## src/rtl/cpu_core_p.sv

```systemverilog
// cpu_core_p: serial-instruction core with a parametrised register file and ZF/SF/CF flags.
// Instructions arrive MSB first after a start bit. Each one retires in a single EXEC cycle.
module cpu_core_p #(
  parameter int unsigned W    = 8,
  parameter int unsigned NREG = 4
) (
  input  logic              clk,
  input  logic              rst_n,
  input  logic              ins,
  output logic [NREG*W-1:0] regs,
  output logic              zf,
  output logic              sf,
  output logic              cf,
  output logic              busy,
  output logic              done
);

  localparam int unsigned RA = $clog2(NREG);
  localparam int unsigned IW = 4 + 2 * RA + W;
  localparam int unsigned CW = $clog2(IW);
  localparam logic [CW-1:0] CNT_LAST = CW'(IW - 1);

  typedef enum logic [1:0] {
    IDLE  = 2'd0,
    SHIFT = 2'd1,
    EXEC  = 2'd2
  } state_t;

  state_t         state;
  state_t         state_nxt;
  logic [CW-1:0]  cnt;
  logic [IW-1:0]  sr;
  logic [W-1:0]   rf [NREG];

  logic           start_c;
  logic           shift_en_c;
  logic           exec_en_c;

  logic [3:0]     op;
  logic [RA-1:0]  rd;
  logic [RA-1:0]  rs;
  logic [W-1:0]   imm;
  logic           rd_ok_c;
  logic           rs_ok_c;
  logic [W-1:0]   opa;
  logic [W-1:0]   opb;

  logic [W-1:0]   res;
  logic [W:0]     ext;
  logic           we;
  logic           upd_zs;
  logic           upd_c;
  logic           c_new;

  // State register
  always_ff @(posedge clk or negedge rst_n) begin
    if (!rst_n) state <= IDLE;
    else        state <= state_nxt;
  end

  // Next-state logic: start bit, IW data bits, one execute cycle
  always_comb begin
    state_nxt = state;
    case (state)
      IDLE:    if (ins) state_nxt = SHIFT;
      SHIFT:   if (cnt == CNT_LAST) state_nxt = EXEC;
      EXEC:    state_nxt = IDLE;
      default: state_nxt = IDLE;
    endcase
  end

  // FSM decodes that steer the datapath
  always_comb begin
    start_c    = 1'b0;
    shift_en_c = 1'b0;
    exec_en_c  = 1'b0;
    case (state)
      IDLE:    start_c    = ins;
      SHIFT:   shift_en_c = 1'b1;
      EXEC:    exec_en_c  = 1'b1;
      default: ;
    endcase
  end

  // Bit counter and instruction shift register
  always_ff @(posedge clk or negedge rst_n) begin
    if (!rst_n) begin
      cnt <= '0;
      sr  <= '0;
    end else if (start_c) begin
      cnt <= '0;
    end else if (shift_en_c) begin
      sr  <= {sr[IW-2:0], ins};
      cnt <= (cnt == CNT_LAST) ? '0 : cnt + CW'(1);
    end
  end

  // Field extraction; out-of-range register indices read as zero
  assign op      = sr[IW-1 -: 4];
  assign rd      = sr[2*RA+W-1 -: RA];
  assign rs      = sr[RA+W-1 -: RA];
  assign imm     = sr[W-1:0];
  assign rd_ok_c = (32'(rd) < NREG);
  assign rs_ok_c = (32'(rs) < NREG);
  assign opa     = rd_ok_c ? rf[rd] : '0;
  assign opb     = rs_ok_c ? rf[rs] : '0;

  // ALU: result, write enable and per-opcode flag update rules
  always_comb begin
    res    = '0;
    ext    = '0;
    we     = 1'b0;
    upd_zs = 1'b0;
    upd_c  = 1'b0;
    c_new  = 1'b0;
    case (op)
      4'd1:  begin res = opb; we = 1'b1; upd_zs = 1'b1; end
      4'd2:  begin res = imm; we = 1'b1; upd_zs = 1'b1; end
      4'd3:  begin
        ext = {1'b0, opa} + {1'b0, opb};
        res = ext[W-1:0]; c_new = ext[W]; we = 1'b1; upd_zs = 1'b1; upd_c = 1'b1;
      end
      4'd4:  begin
        ext = {1'b0, opa} - {1'b0, opb};
        res = ext[W-1:0]; c_new = ext[W]; we = 1'b1; upd_zs = 1'b1; upd_c = 1'b1;
      end
      4'd5:  begin res = opa & opb; we = 1'b1; upd_zs = 1'b1; upd_c = 1'b1; end
      4'd6:  begin res = opa | opb; we = 1'b1; upd_zs = 1'b1; upd_c = 1'b1; end
      4'd7:  begin res = opa ^ opb; we = 1'b1; upd_zs = 1'b1; upd_c = 1'b1; end
      4'd8:  begin res = ~opb;      we = 1'b1; upd_zs = 1'b1; upd_c = 1'b1; end
      4'd9:  begin
        res = {opa[W-2:0], 1'b0}; c_new = opa[W-1]; we = 1'b1; upd_zs = 1'b1; upd_c = 1'b1;
      end
      4'd10: begin
        res = {1'b0, opa[W-1:1]}; c_new = opa[0]; we = 1'b1; upd_zs = 1'b1; upd_c = 1'b1;
      end
      4'd11: begin
        ext = {1'b0, opa} + {1'b0, imm};
        res = ext[W-1:0]; c_new = ext[W]; we = 1'b1; upd_zs = 1'b1; upd_c = 1'b1;
      end
      4'd12: begin
        ext = {1'b0, opa} - {1'b0, opb};
        res = ext[W-1:0]; c_new = ext[W]; upd_zs = 1'b1; upd_c = 1'b1;
      end
      4'd13: begin
        ext = {1'b0, opa} + (W+1)'(1);
        res = ext[W-1:0]; c_new = ext[W]; we = 1'b1; upd_zs = 1'b1; upd_c = 1'b1;
      end
      4'd14: begin
        ext = {1'b0, opa} - (W+1)'(1);
        res = ext[W-1:0]; c_new = ext[W]; we = 1'b1; upd_zs = 1'b1; upd_c = 1'b1;
      end
      default: ;
    endcase
  end

  // Register file and flags commit in the EXEC cycle
  always_ff @(posedge clk or negedge rst_n) begin
    if (!rst_n) begin
      for (int i = 0; i < int'(NREG); i++) rf[i] <= '0;
      zf <= 1'b0;
      sf <= 1'b0;
      cf <= 1'b0;
    end else if (exec_en_c) begin
      if (we && rd_ok_c) rf[rd] <= res;
      if (upd_zs) begin
        zf <= (res == '0);
        sf <= res[W-1];
      end
      if (upd_c) cf <= c_new;
    end
  end

  // Status outputs: busy follows the next state, done marks retirement
  always_ff @(posedge clk or negedge rst_n) begin
    if (!rst_n) begin
      busy <= 1'b0;
      done <= 1'b0;
    end else begin
      busy <= (state_nxt != IDLE);
      done <= exec_en_c;
    end
  end

  // Flattened register view
  for (genvar g = 0; g < int'(NREG); g++) begin : g_regs
    assign regs[g*W +: W] = rf[g];
  end

endmodule

```

## config.mk

```make
export PLATFORM = ihp-sg13g2
export DESIGN_NAME = cpu_core_p
export DESIGN_NICKNAME = d
export VERILOG_FILES = /design/src/rtl/cpu_core_p.sv
export SDC_FILE = /design/constraint.sdc
export NUM_CORES = 1
export LEC_CHECK = 0
export ABC_AREA = 1
export BUFFER_PORTS_ARGS = -buffer_cell sg13g2_buf_4
export CORE_MARGIN = 17
export CORE_UTILIZATION = 60
export DETAILED_ROUTE_END_ITERATION = 10
export GPL_TIMING_DRIVEN = 1
export PLACE_DENSITY = 0.82
export SYNTH_ARGS = -nofsm -noshare
export SYNTH_HDL_FRONTEND = slang
export SYNTH_SLANG_ARGS = --single-unit
```

## constraint.sdc

```tcl
create_clock -name clk -period 2.2 [get_ports clk]
set_input_delay 0.11 -clock clk [delete_from_list [all_inputs] [get_ports clk]]
set_output_delay 0.11 -clock clk [all_outputs]
set_load 0.02 [all_outputs]
```

## ihp-sg13g2_excerpts/config.mk

```make
# Excerpt of ihp-sg13g2/config.mk
# A value set with ?= is a default, which the design's own settings replace.
export DONT_USE_CELLS += \
sg13g2_lgcp_1 \
sg13g2_sighold \
sg13g2_slgcp_1 \
sg13g2_dfrbp_2
export CORE_MARGIN ?= 17.5
export PLACE_DENSITY ?= 0.65
export MIN_ROUTING_LAYER    ?= Metal2
export MAX_ROUTING_LAYER    ?= Metal5
```

## ihp-sg13g2_excerpts/tech.lef

```lef
# Excerpt of ihp-sg13g2/lef/sg13g2_tech.lef
LAYER Metal2
  TYPE ROUTING ;
  DIRECTION VERTICAL ;
  PITCH 0.48 ;
  WIDTH 0.20 ;
END Metal2
LAYER Metal3
  TYPE ROUTING ;
  DIRECTION HORIZONTAL ;
  PITCH 0.42 ;
  WIDTH 0.20 ;
END Metal3
LAYER Metal4
  TYPE ROUTING ;
  DIRECTION VERTICAL ;
  PITCH 0.48 ;
  WIDTH 0.20 ;
END Metal4
LAYER Metal5
  TYPE ROUTING ;
  DIRECTION HORIZONTAL ;
  PITCH 0.42 ;
  WIDTH 0.20 ;
END Metal5
# Excerpt of ihp-sg13g2/lef/sg13g2_stdcell.lef
SITE CoreSite
  CLASS CORE ;
  SIZE 0.48 BY 3.78 ;
END CoreSite
```

## ihp-sg13g2_excerpts/setRC.tcl

```tcl
# Excerpt of ihp-sg13g2/setRC.tcl
# Resistance in kohm and capacitance in pF, per um of wire. Final timing uses extracted values instead.
set_layer_rc -layer Metal2 -resistance 2.53519E-03 -capacitance 1.69121E-04
set_layer_rc -layer Metal3 -resistance 1.54329E-03 -capacitance 1.82832E-04
set_layer_rc -layer Metal4 -resistance 6.31424E-04 -capacitance 1.66454E-04
set_layer_rc -layer Metal5 -resistance 6.84051E-04 -capacitance 8.57431E-05
set_wire_rc -signal -resistance 2.07259E-03 -capacitance 1.73072E-04
set_wire_rc -clock -resistance 2.48603E-03 -capacitance 1.44812E-04
```

## ihp-sg13g2_excerpts/cells.lib

```liberty
/* An excerpt, not the whole library; the values are those that the flow read. Cells: for some kinds
   of gate, the type with the most total area after synthesis of run 1. It also covers part of the
   worst setup path after synthesis of run 1. Some of that path's arcs have their delay table, in
   full. Other cells, attributes and tables are omitted. */
/* ihp-sg13g2/lib/sg13g2_stdcell_typ_1p20V_25C.lib */
library (sg13g2_stdcell_typ_1p20V_25C) {
  delay_model : table_lookup;
  capacitive_load_unit (1,pf);
  leakage_power_unit : "1pW";
  time_unit : "1ns";
  voltage_unit : "1V";
  input_threshold_pct_fall : 50;
  input_threshold_pct_rise : 50;
  nom_temperature : 25;
  nom_voltage : 1.2;
  output_threshold_pct_fall : 50;
  output_threshold_pct_rise : 50;
  slew_lower_threshold_pct_fall : 20;
  slew_lower_threshold_pct_rise : 20;
  slew_upper_threshold_pct_fall : 80;
  slew_upper_threshold_pct_rise : 80;
  operating_conditions (sg13g2_stdcell_typ_1p20V_25C) {
    process : 1;
    temperature : 25;
    voltage : 1.2;
  }
  lu_table_template (TIMING_DELAY_7x7ds1) {
    variable_1 : input_net_transition;
    variable_2 : total_output_net_capacitance;
  }
  cell (sg13g2_dfrbpq_1) {
    area : 48.9888;
    cell_leakage_power : 510.516;
    pin (Q) {
      direction : "output";
      function : "IQ";
      timing () {
        related_pin : "CLK";
        timing_sense : non_unate;
        timing_type : rising_edge;
        cell_fall (TIMING_DELAY_7x7ds1) {
          index_1 ("0.0186, 0.0966, 0.174, 0.3294, 0.6408, 1.263, 2.5074");
          index_2 ("0.001, 0.0234, 0.039, 0.0648, 0.108, 0.18, 0.3");
          values ( \
            "0.154285, 0.209118, 0.243731, 0.300859, 0.396453, 0.555453, 0.820278", \
            "0.191894, 0.246853, 0.281603, 0.338701, 0.434144, 0.593605, 0.857955", \
            "0.217177, 0.272107, 0.306819, 0.363899, 0.459339, 0.618299, 0.883161", \
            "0.253708, 0.308658, 0.343414, 0.400468, 0.495945, 0.654813, 0.919667", \
            "0.304544, 0.359502, 0.394272, 0.451322, 0.546755, 0.705678, 0.97054", \
            "0.373717, 0.428682, 0.463415, 0.520528, 0.615938, 0.774976, 1.03977", \
            "0.460282, 0.51517, 0.549932, 0.607023, 0.702482, 0.861511, 1.12629" \
          );
        }
      }
    }
    pin (CLK) {
      direction : "input";
      capacitance : 0.00276968;
    }
    pin (D) {
      direction : "input";
      capacitance : 0.00141962;
    }
    pin (RESET_B) {
      direction : "input";
      capacitance : 0.00508666;
    }
    ff (IQ,IQN) {
      clear : "RESET_B'";
      clocked_on : "CLK";
      next_state : "D";
    }
  }
  cell (sg13g2_nand2_1) {
    area : 7.2576;
    cell_leakage_power : 81.2456;
    pin (Y) {
      direction : "output";
      function : "!(A*B)";
    }
    pin (A) {
      direction : "input";
      capacitance : 0.00288593;
    }
    pin (B) {
      direction : "input";
      capacitance : 0.00297812;
    }
  }
  cell (sg13g2_nand2b_1) {
    area : 9.072;
    pin (Y) {
      direction : "output";
      function : "!(!A_N*B)";
      timing () {
        related_pin : "B";
        timing_sense : negative_unate;
        timing_type : combinational;
        cell_fall (TIMING_DELAY_7x7ds1) {
          index_1 ("0.0186, 0.0966, 0.174, 0.3294, 0.6408, 1.263, 2.5074");
          index_2 ("0.001, 0.0234, 0.039, 0.0648, 0.108, 0.18, 0.3");
          values ( \
            "0.0378554, 0.132506, 0.196462, 0.302053, 0.478916, 0.773413, 1.26427", \
            "0.0611691, 0.167966, 0.232847, 0.338875, 0.515902, 0.81089, 1.30158", \
            "0.0754259, 0.198831, 0.266945, 0.37446, 0.551809, 0.846785, 1.33795", \
            "0.0940075, 0.24977, 0.326231, 0.441276, 0.622631, 0.918241, 1.40941", \
            "0.118875, 0.329258, 0.423382, 0.556032, 0.754215, 1.0608, 1.55492", \
            "0.15409, 0.447406, 0.570418, 0.737968, 0.97323, 1.31611, 1.83709", \
            "0.205912, 0.609021, 0.783527, 1.00924, 1.31097, 1.72908, 2.32408" \
          );
        }
      }
    }
    pin (A_N) {
      direction : "input";
      capacitance : 0.00224218;
    }
    pin (B) {
      direction : "input";
      capacitance : 0.00302537;
    }
  }
  cell (sg13g2_nor2_1) {
    area : 7.2576;
    cell_leakage_power : 82.9235;
    pin (Y) {
      direction : "output";
      function : "!(A+B)";
    }
    pin (A) {
      direction : "input";
      capacitance : 0.00304068;
    }
    pin (B) {
      direction : "input";
      capacitance : 0.00291906;
    }
  }
}
```

# After elaboration in Yosys (flattened, before gate mapping)
# Cells that the tools add are included.
[classes]
addsub = 6
n_mul = 0
div_mod_pow = 0
n_lt_le_gt_ge = 3
eq_ne = 17
shift = 0
n_mux = 23
bitwise = 7
n_reduce_logical = 13
[op_table]
columns = ["operator", "n"]
rows = [
  ["$pmux 8 s13", 1],
  ["$mux 8", 5],
  ["$bmux 8 s2", 2],
  ["$bwmux 32", 1],
  ["$eq 4x4->1 const B", 8],
  ["$add 8x8->9", 2],
  ["$demux 8 s2", 1],
  ["$eq 4x3->1 const B", 4],
  ["$reduce_or 14->1", 1],
  ["$reduce_or 13->1", 1],
  ["$mux 4", 3],
  ["$reduce_or 12->1", 1],
  ["$add 8x1->9 const B", 1],
  ["$sub 8x1->9 const B", 1],
  ["$sub 8x8->9", 1],
  ["$and 8x8->8", 1],
  ["$eq 4x2->1 const B", 2],
  ["$logic_not 8->1", 1],
  ["$not 8->8", 1],
  ["$or 8x8->8", 1],
  ["$reduce_and 2->1", 4],
  ["$xor 8x8->8", 1],
  ["$pmux 1 s7", 1],
  ["$ge 3x3->1 const B", 2],
  ["14 further kinds", 22],
]
[totals]
regBits = 59
latchBits = 0
ram_bits = 0
romBits = 0
in_bits = 3
out_inout_bits = 37
elab_cells = 81
n_memories = 0

# Depth between registers and ports, before layout
# Gate-level depths: netlist of run 1.
[depth]
depth_word = 7
mapped_depth = 24
ltp_nobuf = 23

# Worst setup path before layout of run 1
# OpenSTA, ideal clock, no wires.
[synth_timing]
path_kind = "flip-flop to flip-flop"
start = "register sr[10]"
end = "register zf"
setup_time_ps = 117
t_arrival_ps = 1656
required_ps = 2083
path_slack_ps = 427
stages_incl_launch_ff = 18
n_path_buf = 2
synth_period_minus_slack_ps = 1773
path_cell_list = "dfrbpq_1 > buf_16 > nor2_2 > a22oi_1 > and2_1 > buf_4 > inv_1 > nand2b_1 > nand2_1 > nor2_1 > nor4_1 > nand3_1 > a21oi_1 > nand3_1 > nor2_2 > nor2b_2 > nand2_2 > nand2_2"
[synth_between]
elab_chain_cells = 7
elab_cells_between_ends = 14
classes_between = "5 x add/sub; 4 x mux; 4 x bitwise; 1 x reduce/logical"
[synth_rtl]
columns = ["element", "line", "source"]
rows = [
  ["start: declaration", "32", "logic [IW-1:0] sr;"],
  ["start signal: assignment", "93", "sr <= {sr[IW-2:0], ins};"],
  ["$not 2->3 (implied by the code) *", "105", "assign opa = rd_ok_c ? rf[rd] : '0;"],
  ["$bmux 8 s2 *", "105", ""],
  ["$mux 8 (implied by the code) * (2 in series)", "105", ""],
  ["$add 8x8->9, or another cell as far along", "120", "ext = {1'b0, opa} + {1'b0, opb};"],
  ["$pmux 8 s13 *", "116", "case (op)"],
  ["$logic_not 8->1 *", "167", "zf <= (res == '0);"],
  ["end signal: assignment", "167", ""],
  ["end: declaration", "11", "output logic zf,"],
]
# Every way passes the cells marked *; elsewhere a longest branch is shown, timed or not. The select of a mux whose other input is x is not followed.
# A chain may end at the register's enable or synchronous reset.

# Worst setup path in the final report of run 1
# Same ends and word-level chain as after synthesis.

# Use of the excerpt's cells after synthesis of run 1
[synth_cell_usage]
columns = ["cell_type", "n", "area_um2"]
rows = [
  ["dfrbpq_1", 59, 2890.3],
  ["nand2_1", 134, 972.5],
  ["nor2_1", 89, 645.9],
  ["nand2b_1", 4, 36.3],
  ["types not in the excerpt (29)", 410, 3789.7],
  ["all cells", 696, 8334.8],
]

# Cell delays on the worst setup path before layout of run 1
# OpenSTA, ideal clock, no wires.
[synth_launch]
path_kind = "flip-flop to flip-flop"
launch_clock_arrival_ns = 0.0000
[synth_path_arcs]
columns = ["cell_type", "pins", "edges", "in_slew_ns", "fanout", "output_load_pF", "arc_delay_ns"]
rows = [
  ["dfrbpq_1", "CLK -> Q", "rise -> fall", 0.0000, 1, 0.0168, 0.1839],
  ["buf_16", "A -> X", "fall -> fall", 0.0597, 8, 0.0479, 0.0911],
  ["nor2_2", "A -> Y", "fall -> rise", 0.0262, 9, 0.0298, 0.1280],
  ["a22oi_1", "A1 -> Y", "rise -> fall", 0.1397, 1, 0.0025, 0.0951],
  ["and2_1", "B -> X", "fall -> fall", 0.0624, 1, 0.0036, 0.0881],
  ["buf_4", "A -> X", "fall -> fall", 0.0239, 9, 0.0340, 0.0878],
  ["inv_1", "A -> Y", "fall -> rise", 0.0405, 3, 0.0090, 0.0513],
  ["nand2b_1", "B -> Y", "rise -> fall", 0.0481, 3, 0.0115, 0.0931],
  ["nand2_1", "A -> Y", "fall -> rise", 0.0810, 4, 0.0150, 0.0903],
  ["nor2_1", "B -> Y", "rise -> fall", 0.0792, 1, 0.0030, 0.0447],
  ["nor4_1", "C -> Y", "fall -> rise", 0.0322, 1, 0.0029, 0.1247],
  ["nand3_1", "A -> Y", "rise -> fall", 0.1135, 1, 0.0028, 0.0852],
  ["a21oi_1", "B1 -> Y", "fall -> rise", 0.0645, 1, 0.0029, 0.0721],
  ["nand3_1", "A -> Y", "rise -> fall", 0.0588, 5, 0.0168, 0.1575],
  ["nor2_2", "B -> Y", "fall -> rise", 0.1621, 1, 0.0027, 0.0680],
  ["nor2b_2", "B_N -> Y", "rise -> rise", 0.0545, 1, 0.0060, 0.1107],
  ["nand2_2", "B -> Y", "rise -> fall", 0.0664, 1, 0.0055, 0.0587],
  ["nand2_2", "A -> Y", "fall -> rise", 0.0393, 1, 0.0014, 0.0260],
]
[synth_capture]
t_arrival_ns = 1.6562
required_ns = 2.0834
path_slack_ns = 0.4271

==> impl_metrics.env, run 1 <==
export IMPL_yosysTopAreaCell="dfrbpq_1"
export IMPL_synth_nets=699
export IMPL_tns_ns=0
export IMPL_synthesis_area_um2=8340
export IMPL_worstPathCellList="nor2_2, buf_1, buf_1, a22oi_1, and2_1, inv_1, nand2b_1, nand2_2, nor2_1, nor4_1, nand3_1, a21oi_1, nand3_1, nor2_2, nor2b_2, nand2_2, nand2_2"
export IMPL_hold_slack_ns=0.297
export IMPL_cts_sinks=59
export IMPL_routedWlPerCell_um=25.4
export IMPL_grt_pass1_wl_um=31900
export IMPL_core_um2=13300
export IMPL_critPathRequiredTime_ns=2.42
export IMPL_violations="max-fanout violations"
export IMPL_post_route_min_period_ns=2.14
export IMPL_holdCritPathClass="flop to flop"
export IMPL_grt_max_degree=17
export IMPL_routed_via_density=6.60
export IMPL_grt_pass1_vias=4892
export IMPL_drv_fanout=1
export IMPL_hpwlAfterDp_um=15400
export IMPL_port_buffers=39
export IMPL_syn_mean_instance_area_um2=12.0
export IMPL_crit_fanout=7
export IMPL_insertion_delay_ns=0.34
export IMPL_worstMarginPinSlew_ns=0.527
export IMPL_antenna_found_initial=0
export IMPL_dr_wl_metal4_um=2260
export IMPL_cp_common_cell="nand2_2"
export IMPL_clk_pin_slew_ns=0.03
export IMPL_clock_root_buffer="buf_4"
export IMPL_worst_slack_ns=0.0581
export IMPL_clock_fmax_mhz=467
export IMPL_fin_worst_skew_ns=0.0117
export IMPL_drive_gt1_share_pct=17.3
export IMPL_synth_top_area_share_pct=34.7
export IMPL_wl_um=20700
export IMPL_drt_iter0_markers=463
export IMPL_ys_types=33
export IMPL_via_count=5380
export IMPL_pin_count=40
export IMPL_antenna_cells=0
export IMPL_yosys_warnings=1
export IMPL_slowest_stage="dfrbpq_2"
export IMPL_antenna_left=0
export IMPL_finalSetupViolations=0
export IMPL_wl_metal2_um=9890
export IMPL_clockBufferDepth=2
export IMPL_nWellTaps=0
export IMPL_fin_nets=815
export IMPL_die_x_um=152
export IMPL_run_status="complete, but fails checks"
export IMPL_dieArea_um2=23100
export IMPL_synth_seq_area_share_pct=34.7
export IMPL_firstDrtPassIters=5
export IMPL_final_cell_mix="nand2_1 (130), nor2_1 (87), inv_1 (86)"
export IMPL_min_period_over_period_pct=97.4
export IMPL_drcViolationCount=0
export IMPL_place_ws_ns=-0.00146
export IMPL_ys_seq_elements=59
export IMPL_postSynthCellCount=696
export IMPL_drv_slew=0
export IMPL_metal3_wirelength_um=8510
export IMPL_syn_to_final_growth_pct=17.5
export IMPL_maxCapViolCount=0
export IMPL_gp_congestion=0.509
export IMPL_chipHeight_um=152
export IMPL_relSlewSlack_pct=79.0
export IMPL_rows=30
export IMPL_vdd_drop_max_mv=18.4
export IMPL_power_density_nw_per_um2=606
export IMPL_power_w=0.00593
export IMPL_layout_commonest_cell="nand2_1"
export IMPL_p_leak_nw=279
export IMPL_grt_util_all_layers_pct=11.9
export IMPL_critical_path_max_stage_delay_ns=0.24
export IMPL_ys_top_cells_by_area="dfrbpq_1 (35%), nand2_1 (12%), nor2_1 (7.7%), o21ai_1 (7.7%), a21oi_1 (5.7%)"
export IMPL_grt_ovfl_total=0
export IMPL_initial_core_util_pct=62.8
export IMPL_path_class="flop to flop"
export IMPL_start_kind="flop"
export IMPL_hold_viol=0
export IMPL_cp_end_kind="flop"
export IMPL_cts_buffers=17
export IMPL_crit_arrival_ns=2.36
export IMPL_cts_tree="built"
export IMPL_htree_num_levels=4
[routing by layer]
layer	track usage [%]	share of wire (%)	vias to the layer above
Metal2	31.1	48	2447
Metal1	-	-	2555
Metal5	0	0.26	-
Metal3	17.5	41	372
Metal4	0.648	11	6
[registers in the layout, indices dropped and copies added, names as in the netlist]
register	count
busy	1
cnt	4
state	2
regs	32
zf	1
done	1
cf	1
sr	16
sf	1
[logic make-up (layout without fill, tap and decap cells)]
group | count (synthesis) | after routing | synth area share [%]
compound gates | 148 | 148 | 17.0
xor+xnor | 8 | 8 | 1.39
buf+inv | 113 | 232 | 9.64
flops | 59 | 59 | 34.7
mux | 7 | 7 | 1.52
simple gates | 361 | 361 | 35.7
[worst max-delay path, delay by kind of cell, from the launching register on]
family / cells / cell delay (ns)
AND/OR/NAND/NOR: 12 / 1.24
buffers and inverters: 3 / 0.37
flip-flops: 1 / 0.24
AO/OA/AOI/OAI: 2 / 0.17
[cell type report]
cell class	instances	area (µm²)
timing repair buffer	119	1230
multi-input combinational	524	4720
clock buffer	17	392
inverter	91	532
clock inverter	5	27.2
sequential	59	2900
fill	644	3480
[per-stage QoR]
step | util, % | instance area, µm² | std cells
after floorplan | - | 8340 | 696
after global placement | 68.1 | 9040 | 767
after detailed placement | 68.1 | 9040 | 767
after CTS | 71.7 | 9520 | 793
after global routing | 73.8 | 9800 | 815
final | 73.8 | 9800 | 815
[report_power, final]
group	internal, W	switching [W]	total (W)
registers	0.00193	0.000248	0.00218
clock network	0.000554	0.000330	0.000884
logic	0.00102	0.00185	0.00287
total	0.00351	0.00242	0.00593
[Yosys cell counts (all sizes together)]
| master | n |
|---|---|
| and2 | 7 |
| or2 | 1 |
| a21o | 2 |
| a21oi | 55 |
| nor3 | 17 |
| nor4 | 5 |
| xnor2 | 8 |
| mux2 | 7 |
| nand2 | 163 |
| nand3b | 1 |
| nand4 | 2 |
| a221oi | 5 |
| dfrbpq | 59 |
| nor2 | 105 |
| inv | 91 |
| buf | 22 |
| nor2b | 10 |
| a22oi | 15 |
| nand2b | 5 |
| nand3 | 45 |
| o21ai | 71 |
[what timing repair did]
item	in CTS	in global routing
endpoints found under the hold margin	4	0
pin swaps	2	10
setup endpoints to repair	2	14
setup buffers	2	22
resized for setup	0	18
hold buffers	2	0
[path summary, 6_finish.rpt]
check	end	startpoint	depth (start not counted)	slack, ns
max	zf	sr[10]	17	0.06
min	state[0]	state[0]	1	0.30
max reg2reg	zf	sr[10]	17	0.06
min reg2reg	state[0]	state[0]	1	0.30
max in group asynchronous	regs[9]	rst_n	4	1.32
min in group asynchronous	regs[18]	rst_n	2	0.37
No activity file was read; power rests on OpenSTA's default activity.
==> run 2, diff against run 1 <==
--- a/config.mk
+++ b/config.mk
@@ -6,12 +6,12 @@
 export NUM_CORES = 1
 export LEC_CHECK = 0
 export ABC_AREA = 1
-export BUFFER_PORTS_ARGS = -buffer_cell sg13g2_buf_4
 export CORE_MARGIN = 17
 export CORE_UTILIZATION = 60
 export DETAILED_ROUTE_END_ITERATION = 10
+export DONT_BUFFER_PORTS = 1
 export GPL_TIMING_DRIVEN = 1
-export PLACE_DENSITY = 0.82
+export PLACE_DENSITY = 0.79
 export SYNTH_ARGS = -nofsm -noshare
 export SYNTH_HDL_FRONTEND = slang
 export SYNTH_SLANG_ARGS = --single-unit
==> impl_metrics.env, run 2 (same netlist as run 1, synthesis figures left out) <==
export IMPL_run_status="complete, but fails checks"
export IMPL_violations="max-fanout violations"
export IMPL_routedWlPerCell_um=26.0
export IMPL_vdd_drop_max_mv=9.98
export IMPL_drv_slew=0
export IMPL_chipHeight_um=152
export IMPL_gp_congestion=0.529
export IMPL_crit_fanout=7
export IMPL_fin_nets=771
export IMPL_fill_cells=694
export IMPL_firstDrtPassIters=5
export IMPL_wl_um=20100
export IMPL_grt_pass1_wl_um=30600
export IMPL_grt_max_degree=60
export IMPL_grt_pass1_vias=4721
export IMPL_holdCritPathClass="input port to flop"
export IMPL_largest_reg_flops=32
export IMPL_cts_tree="built"
export IMPL_antenna_found_initial=0
export IMPL_hold_depth=3
export IMPL_drt_iter0_markers=567
export IMPL_via_count=5250
export IMPL_die_x_um=152
export IMPL_path_class="flop to flop"
export IMPL_drive_gt1_share_pct=14.1
export IMPL_post_route_min_period_ns=2.06
export IMPL_routed_via_density=6.81
export IMPL_cp_common_cell="nand2_1"
export IMPL_clockBufferDepth=2
export IMPL_dpl_cell_area_um2=8360
export IMPL_drcViolationCount=0
export IMPL_relSlewSlack_pct=79.6
export IMPL_maxCapViolCount=0
export IMPL_rsz0062_at_grt="yes"
export IMPL_cp_end_kind="flop"
export IMPL_clock_root_buffer="buf_4"
export IMPL_insertion_delay_ns=0.34
export IMPL_multi_input_area_um2=4730
export IMPL_syn_to_final_growth_pct=10.4
export IMPL_grt_ovfl_total=0
export IMPL_fin_worst_skew_ns=0.00944
export IMPL_worstPathCellList="nand2_2, inv_2, nand2_1, nand2_1, nor2_2, inv_4, nand2_1, nand2_1, a221oi_1, nand3_1, nor4_2, nand2_1, nor2_1, nand2_1, nor2_2, nor2b_2, nand2_2, nand2_2"
export IMPL_p_leak_nw=302
export IMPL_reg2reg_depth=18
export IMPL_crit_arrival_ns=2.29
export IMPL_dieArea_um2=23100
export IMPL_start_kind="flop"
export IMPL_nWellTaps=0
export IMPL_cts_buffers=17
export IMPL_port_buffers=0
export IMPL_register_area_um2=2900
export IMPL_final_area_um2=9200
export IMPL_path_depth=18
export IMPL_dp_cells=714
export IMPL_slowest_stage="dfrbpq_2"
export IMPL_layout_commonest_cell="nand2_1"
export IMPL_antenna_left=0
export IMPL_fin_util_pct=69.3
export IMPL_antenna_cells=0
export IMPL_pin_count=40
export IMPL_crit_buf_inv=2
export IMPL_final_cell_mix="nand2_1 (123), nor2_1 (88), inv_1 (83)"
export IMPL_clk_pin_slew_ns=0.03
export IMPL_final_cells=771
export IMPL_min_period_over_period_pct=93.9
export IMPL_rows=30
export IMPL_cts_sinks=59
export IMPL_htree_num_levels=4
export IMPL_clock_fmax_mhz=484
export IMPL_grt_util_all_layers_pct=11.4
export IMPL_critical_path_max_stage_delay_ns=0.23
export IMPL_drv_fanout=1
export IMPL_worstMarginPinSlew_ns=0.512
export IMPL_initial_core_util_pct=62.8
export IMPL_hpwlAfterDp_um=14800
export IMPL_critPathRequiredTime_ns=2.42
export IMPL_hold_viol=0
export IMPL_core_um2=13300
export IMPL_crit_family="simple AND/OR/NAND/NOR gates"
export IMPL_power_density_nw_per_um2=620
export IMPL_finalSetupViolations=0
==> run 2: cell types whose count changed in the layout (fill, tap and decap cells not counted), sizes merged <==
cell | previous run | this run
buf | 134 | 90
==> run 2: worst reg2reg max path: stages, from the launching register on <==
cell and delay (ns):
dfrbpq_2 0.23, nand2_2 0.09, inv_2 0.06, nand2_1 0.04, nand2_1 0.07, nor2_2 0.21, inv_4 0.10, nand2_1 0.05
nand2_1 0.08, a221oi_1 0.13, nand3_1 0.17, nor4_2 0.20, nand2_1 0.10, nor2_1 0.08, nand2_1 0.08, nor2_2 0.07
nor2b_2 0.11, nand2_2 0.05, nand2_2 0.03
==> run 2: stage by stage <==
| stage | total power [W] | hold WS [ns] | TNS [ns] | setup WS (ns) |
|---|---|---|---|---|
| detailed placement | 0.00454 | 0.227 | 0 | 0.00577 |
| finish | 0.00571 | 0.290 | 0 | 0.135 |
| floorplan | 0.00398 | 0.207 | 0 | 0.427 |
| CTS | 0.00546 | 0.290 | 0 | 0.0403 |
| global placement | 0.00444 | 0.221 | 0 | 0.112 |
| global route | 0.00606 | 0.291 | -0.220 | -0.0477 |
==> run 2: what timing repair did <==
| action | CTS | global route |
|---|---|---|
| gates resized for setup | 1 | 27 |
| pin swaps | 1 | 12 |
| hold buffers | 2 | 0 |
| endpoints found under the setup margin | 4 | 18 |
| setup buffers | 2 | 21 |
| hold endpoints to repair | 61 | 0 |
==> run 2: worst paths after layout <==
kind / startpoint / to / slack (ns)
worst max-delay path: sr[10] / zf / 0.14
worst min-delay path: ins / sr[0] / 0.29
worst max register to register: sr[10] / zf / 0.14
worst min register to register: state[0] / state[0] / 0.29
max in group asynchronous: rst_n / regs[1] / 0.76
min in group asynchronous: rst_n / sr[8] / 0.42
==> run 2: metal layers <==
layer | GRT usage, % | vias to the layer above | wire, µm
Metal1 | - | 2456 | -
Metal2 | 28.3 | 2382 | 9110
Metal3 | 17.1 | 397 | 8380
Metal4 | 1.90 | 15 | 2480
Metal5 | 0 | - | 90
==> run 2: final cells by class <==
class	instances	share of cell area, %
multi-input cells	524	51.4
flip-flops and latches	59	31.5
repair buffers	75	6.71
inverters	91	5.84
clock buffers	17	4.26
clock inverters	5	0.296
==> run 2: power by group <==
group | total, W | internal [W] | switching [W]
sequential | 0.00228 | 0.00193 | 0.000350
clock | 0.000877 | 0.000555 | 0.000322
combinational | 0.00255 | 0.000854 | 0.00169
total | 0.00571 | 0.00334 | 0.00236
==> run 3, diff against run 2 <==
--- a/config.mk
+++ b/config.mk
@@ -5,13 +5,12 @@
 export SDC_FILE = /design/constraint.sdc
 export NUM_CORES = 1
 export LEC_CHECK = 0
-export ABC_AREA = 1
 export CORE_MARGIN = 17
 export CORE_UTILIZATION = 60
 export DETAILED_ROUTE_END_ITERATION = 10
 export DONT_BUFFER_PORTS = 1
 export GPL_TIMING_DRIVEN = 1
-export PLACE_DENSITY = 0.79
+export PLACE_DENSITY = 0.78
 export SYNTH_ARGS = -nofsm -noshare
 export SYNTH_HDL_FRONTEND = slang
 export SYNTH_SLANG_ARGS = --single-unit
==> impl_metrics.env, run 3 <==
export IMPL_rows=33
export IMPL_synth_common_cells="nand2_1 (74), o21ai_1 (71), dfrbpq_1 (59)"
export IMPL_clk_pin_slew_ns=0.03
export IMPL_clock_root_buffer="buf_4"
export IMPL_holdCritPathClass="input port to flop"
export IMPL_port_buffers=0
export IMPL_drt_iter0_markers=560
export IMPL_min_period_over_period_pct=104
export IMPL_finalSetupViolations=1
export IMPL_wl_metal2_um=11400
export IMPL_worstMarginPinSlew_ns=0.458
export IMPL_worst_slack_ns=-0.0804
export IMPL_cts_tree="built"
export IMPL_crit_arrival_ns=2.47
export IMPL_drive_gt1_share_pct=9.50
export IMPL_synth_top_area_share_pct=29.4
export IMPL_cp_end_kind="flop"
export IMPL_antenna_left=0
export IMPL_syn_mean_instance_area_um2=14.4
export IMPL_htree_num_levels=4
export IMPL_clock_fmax_mhz=439
export IMPL_chipHeight_um=162
export IMPL_final_area_um2=10900
export IMPL_die_x_um=162
export IMPL_ys_dominant_reg_cell="dfrbpq_1"
export IMPL_yosysTopAreaCell="dfrbpq_1"
export IMPL_nWellTaps=0
export IMPL_violations="max-fanout violations, negative setup slack"
export IMPL_largest_reg_flops=32
export IMPL_clockBufferDepth=2
export IMPL_crit_fanout=7
export IMPL_critical_path_max_stage_delay_ns=0.32
export IMPL_dr_wl_metal4_um=2490
export IMPL_antenna_cells=0
export IMPL_grt_util_all_layers_pct=12.1
export IMPL_post_route_min_period_ns=2.28
export IMPL_critPathRequiredTime_ns=2.39
export IMPL_drv_fanout=1
export IMPL_synth_nets=683
export IMPL_cts_sinks=59
export IMPL_ys_types=41
export IMPL_via_count=5917
export IMPL_p_leak_nw=385
export IMPL_run_status="complete, but fails checks"
export IMPL_hold_viol=0
export IMPL_postSynthCellCount=680
export IMPL_routed_via_density=7.40
export IMPL_rsz0062_at_grt="yes"
export IMPL_dp_cells=735
export IMPL_synth_seq_area_share_pct=29.4
export IMPL_yosys_warnings=1
export IMPL_layout_commonest_cell="buf_1"
export IMPL_metal3_wirelength_um=9790
export IMPL_insertion_delay_ns=0.33
export IMPL_dpl_cell_area_um2=9920
export IMPL_grt_pass1_wl_um=36600
export IMPL_vdd_drop_max_mv=9.60
export IMPL_drcViolationCount=0
export IMPL_cts_buffers=17
export IMPL_synthesis_area_um2=9820
export IMPL_fin_nets=800
export IMPL_grt_ovfl_total=0
export IMPL_grt_max_degree=60
export IMPL_start_kind="flop"
export IMPL_antenna_found_initial=0
export IMPL_path_class="flop to flop"
export IMPL_power_density_nw_per_um2=476
export IMPL_grt_pass1_vias=5455
export IMPL_dr_max_layer_used="Metal5"
export IMPL_drv_slew=0
export IMPL_synth_most_common_cell="nand2_1"
export IMPL_maxCapViolCount=0
export IMPL_worstPathCellList="buf_2, mux4_1, nor2b_1, o21ai_1, nand4_1, a221oi_1, buf_8, mux2_1, nor4_2, nand4_1, o21ai_1"
export IMPL_firstDrtPassIters=5
export IMPL_gp_congestion=0.525
export IMPL_pin_count=40
export IMPL_slowest_stage="mux4_1"
export IMPL_core_um2=15900
export IMPL_hpwlAfterDp_um=17900
export IMPL_ys_seq_elements=59
export IMPL_final_cell_mix="buf_1 (142), nand2_1 (73), o21ai_1 (71)"
export IMPL_ys_top_cells_by_area="dfrbpq_1 (29%), mux2_1 (7.6%), mux4_1 (6.6%), o21ai_1 (6.6%), nand2_1 (5.5%)"
export IMPL_fin_worst_skew_ns=0.00486
export IMPL_syn_to_final_growth_pct=10.8
export IMPL_initial_core_util_pct=61.9
export IMPL_dieArea_um2=26200
export IMPL_fill_cells=744
export IMPL_relSlewSlack_pct=81.7
export IMPL_wl_um=23900
export IMPL_tns_ns=-0.0804
export IMPL_final_cells=800
export IMPL_routedWlPerCell_um=29.8
-- run 3: cell type report --
type / instances / area [µm²] / area share (%)
timing repair buffer: 172 / 1460 / 13.4
clock buffer: 17 / 392 / 3.60
inverter: 20 / 111 / 1.02
multi-input combinational: 527 / 5990 / 55.1
clock inverter: 5 / 27.2 / 0.250
sequential: 59 / 2900 / 26.7
-- run 3: critical path, delay by kind of cell, from the launching register on --
kind | cells | cell delay (ns)
flops | 1 | 0.21
simple gates | 4 | 0.74
compound gates | 3 | 0.50
mux | 2 | 0.48
buf+inv | 2 | 0.21
-- run 3: cell families (layout without fill, tap and decap cells) --
family | Yosys count | count (layout) | share of synthesized area (%)
AOI/OAI and AO/OA | 155 | 155 | 16.0
xor gates and xnor gates | 22 | 22 | 3.25
buffers and inverters | 94 | 214 | 10.1
DFF | 59 | 59 | 29.4
muxes | 60 | 60 | 14.6
and+or+nand+nor | 290 | 290 | 26.6
-- run 3: power breakdown --
group | total, W | internal [W] | switching (W)
Sequential | 0.00202 | 0.00178 | 0.000235
Clock | 0.000877 | 0.000553 | 0.000323
Combinational | 0.00228 | 0.00110 | 0.00118
Total | 0.00518 | 0.00344 | 0.00173
-- run 3: layer usage --
layer | track usage, % | vias up
Metal5 | 0.122 | -
Metal4 | 1.13 | 14
Metal3 | 17.4 | 439
Metal2 | 31.4 | 2747
Metal1 | - | 2717
-- run 3: repair_timing --
item                                   4_1_cts  5_1_grt
resized for setup                           16       23
endpoints found under the hold margin       60        0
setup endpoints to repair                   11       11
pin swaps                                    9       23
setup buffers                               21       16
hold buffers                                 2        0
gates cloned                                 0        0
-- run 3: final timing paths --
path | cells after the start | to | slack [ns] | from
worst max register to register | 11 | zf | -0.08 | sr[10]
worst max-delay path | 11 | zf | -0.08 | sr[10]
worst min-delay path | 2 | busy | 0.05 | ins
worst min register to register | 1 | cnt[1] | 0.33 | cnt[1]
max in group asynchronous | 5 | cnt[3] | 1.01 | rst_n
min in group asynchronous | 3 | regs[29] | 0.56 | rst_n
-- run 3: through the flow --
| stage | power (W) | utilization [%] | worst slack (ns) | hold slack [ns] |
|---|---|---|---|---|
| final | 0.00518 | 68.6 | -0.0804 | 0.0501 |
| after global routing | 0.00542 | 68.6 | -0.282 | 0.0352 |
| after CTS | 0.00506 | 66.8 | -0.0691 | 0.0328 |
| after detailed placement | 0.00408 | 62.5 | -0.327 | 0.226 |
| after global placement | 0.00402 | 62.5 | -0.252 | 0.226 |
| after floorplan | 0.00371 | - | 0.151 | 0.207 |
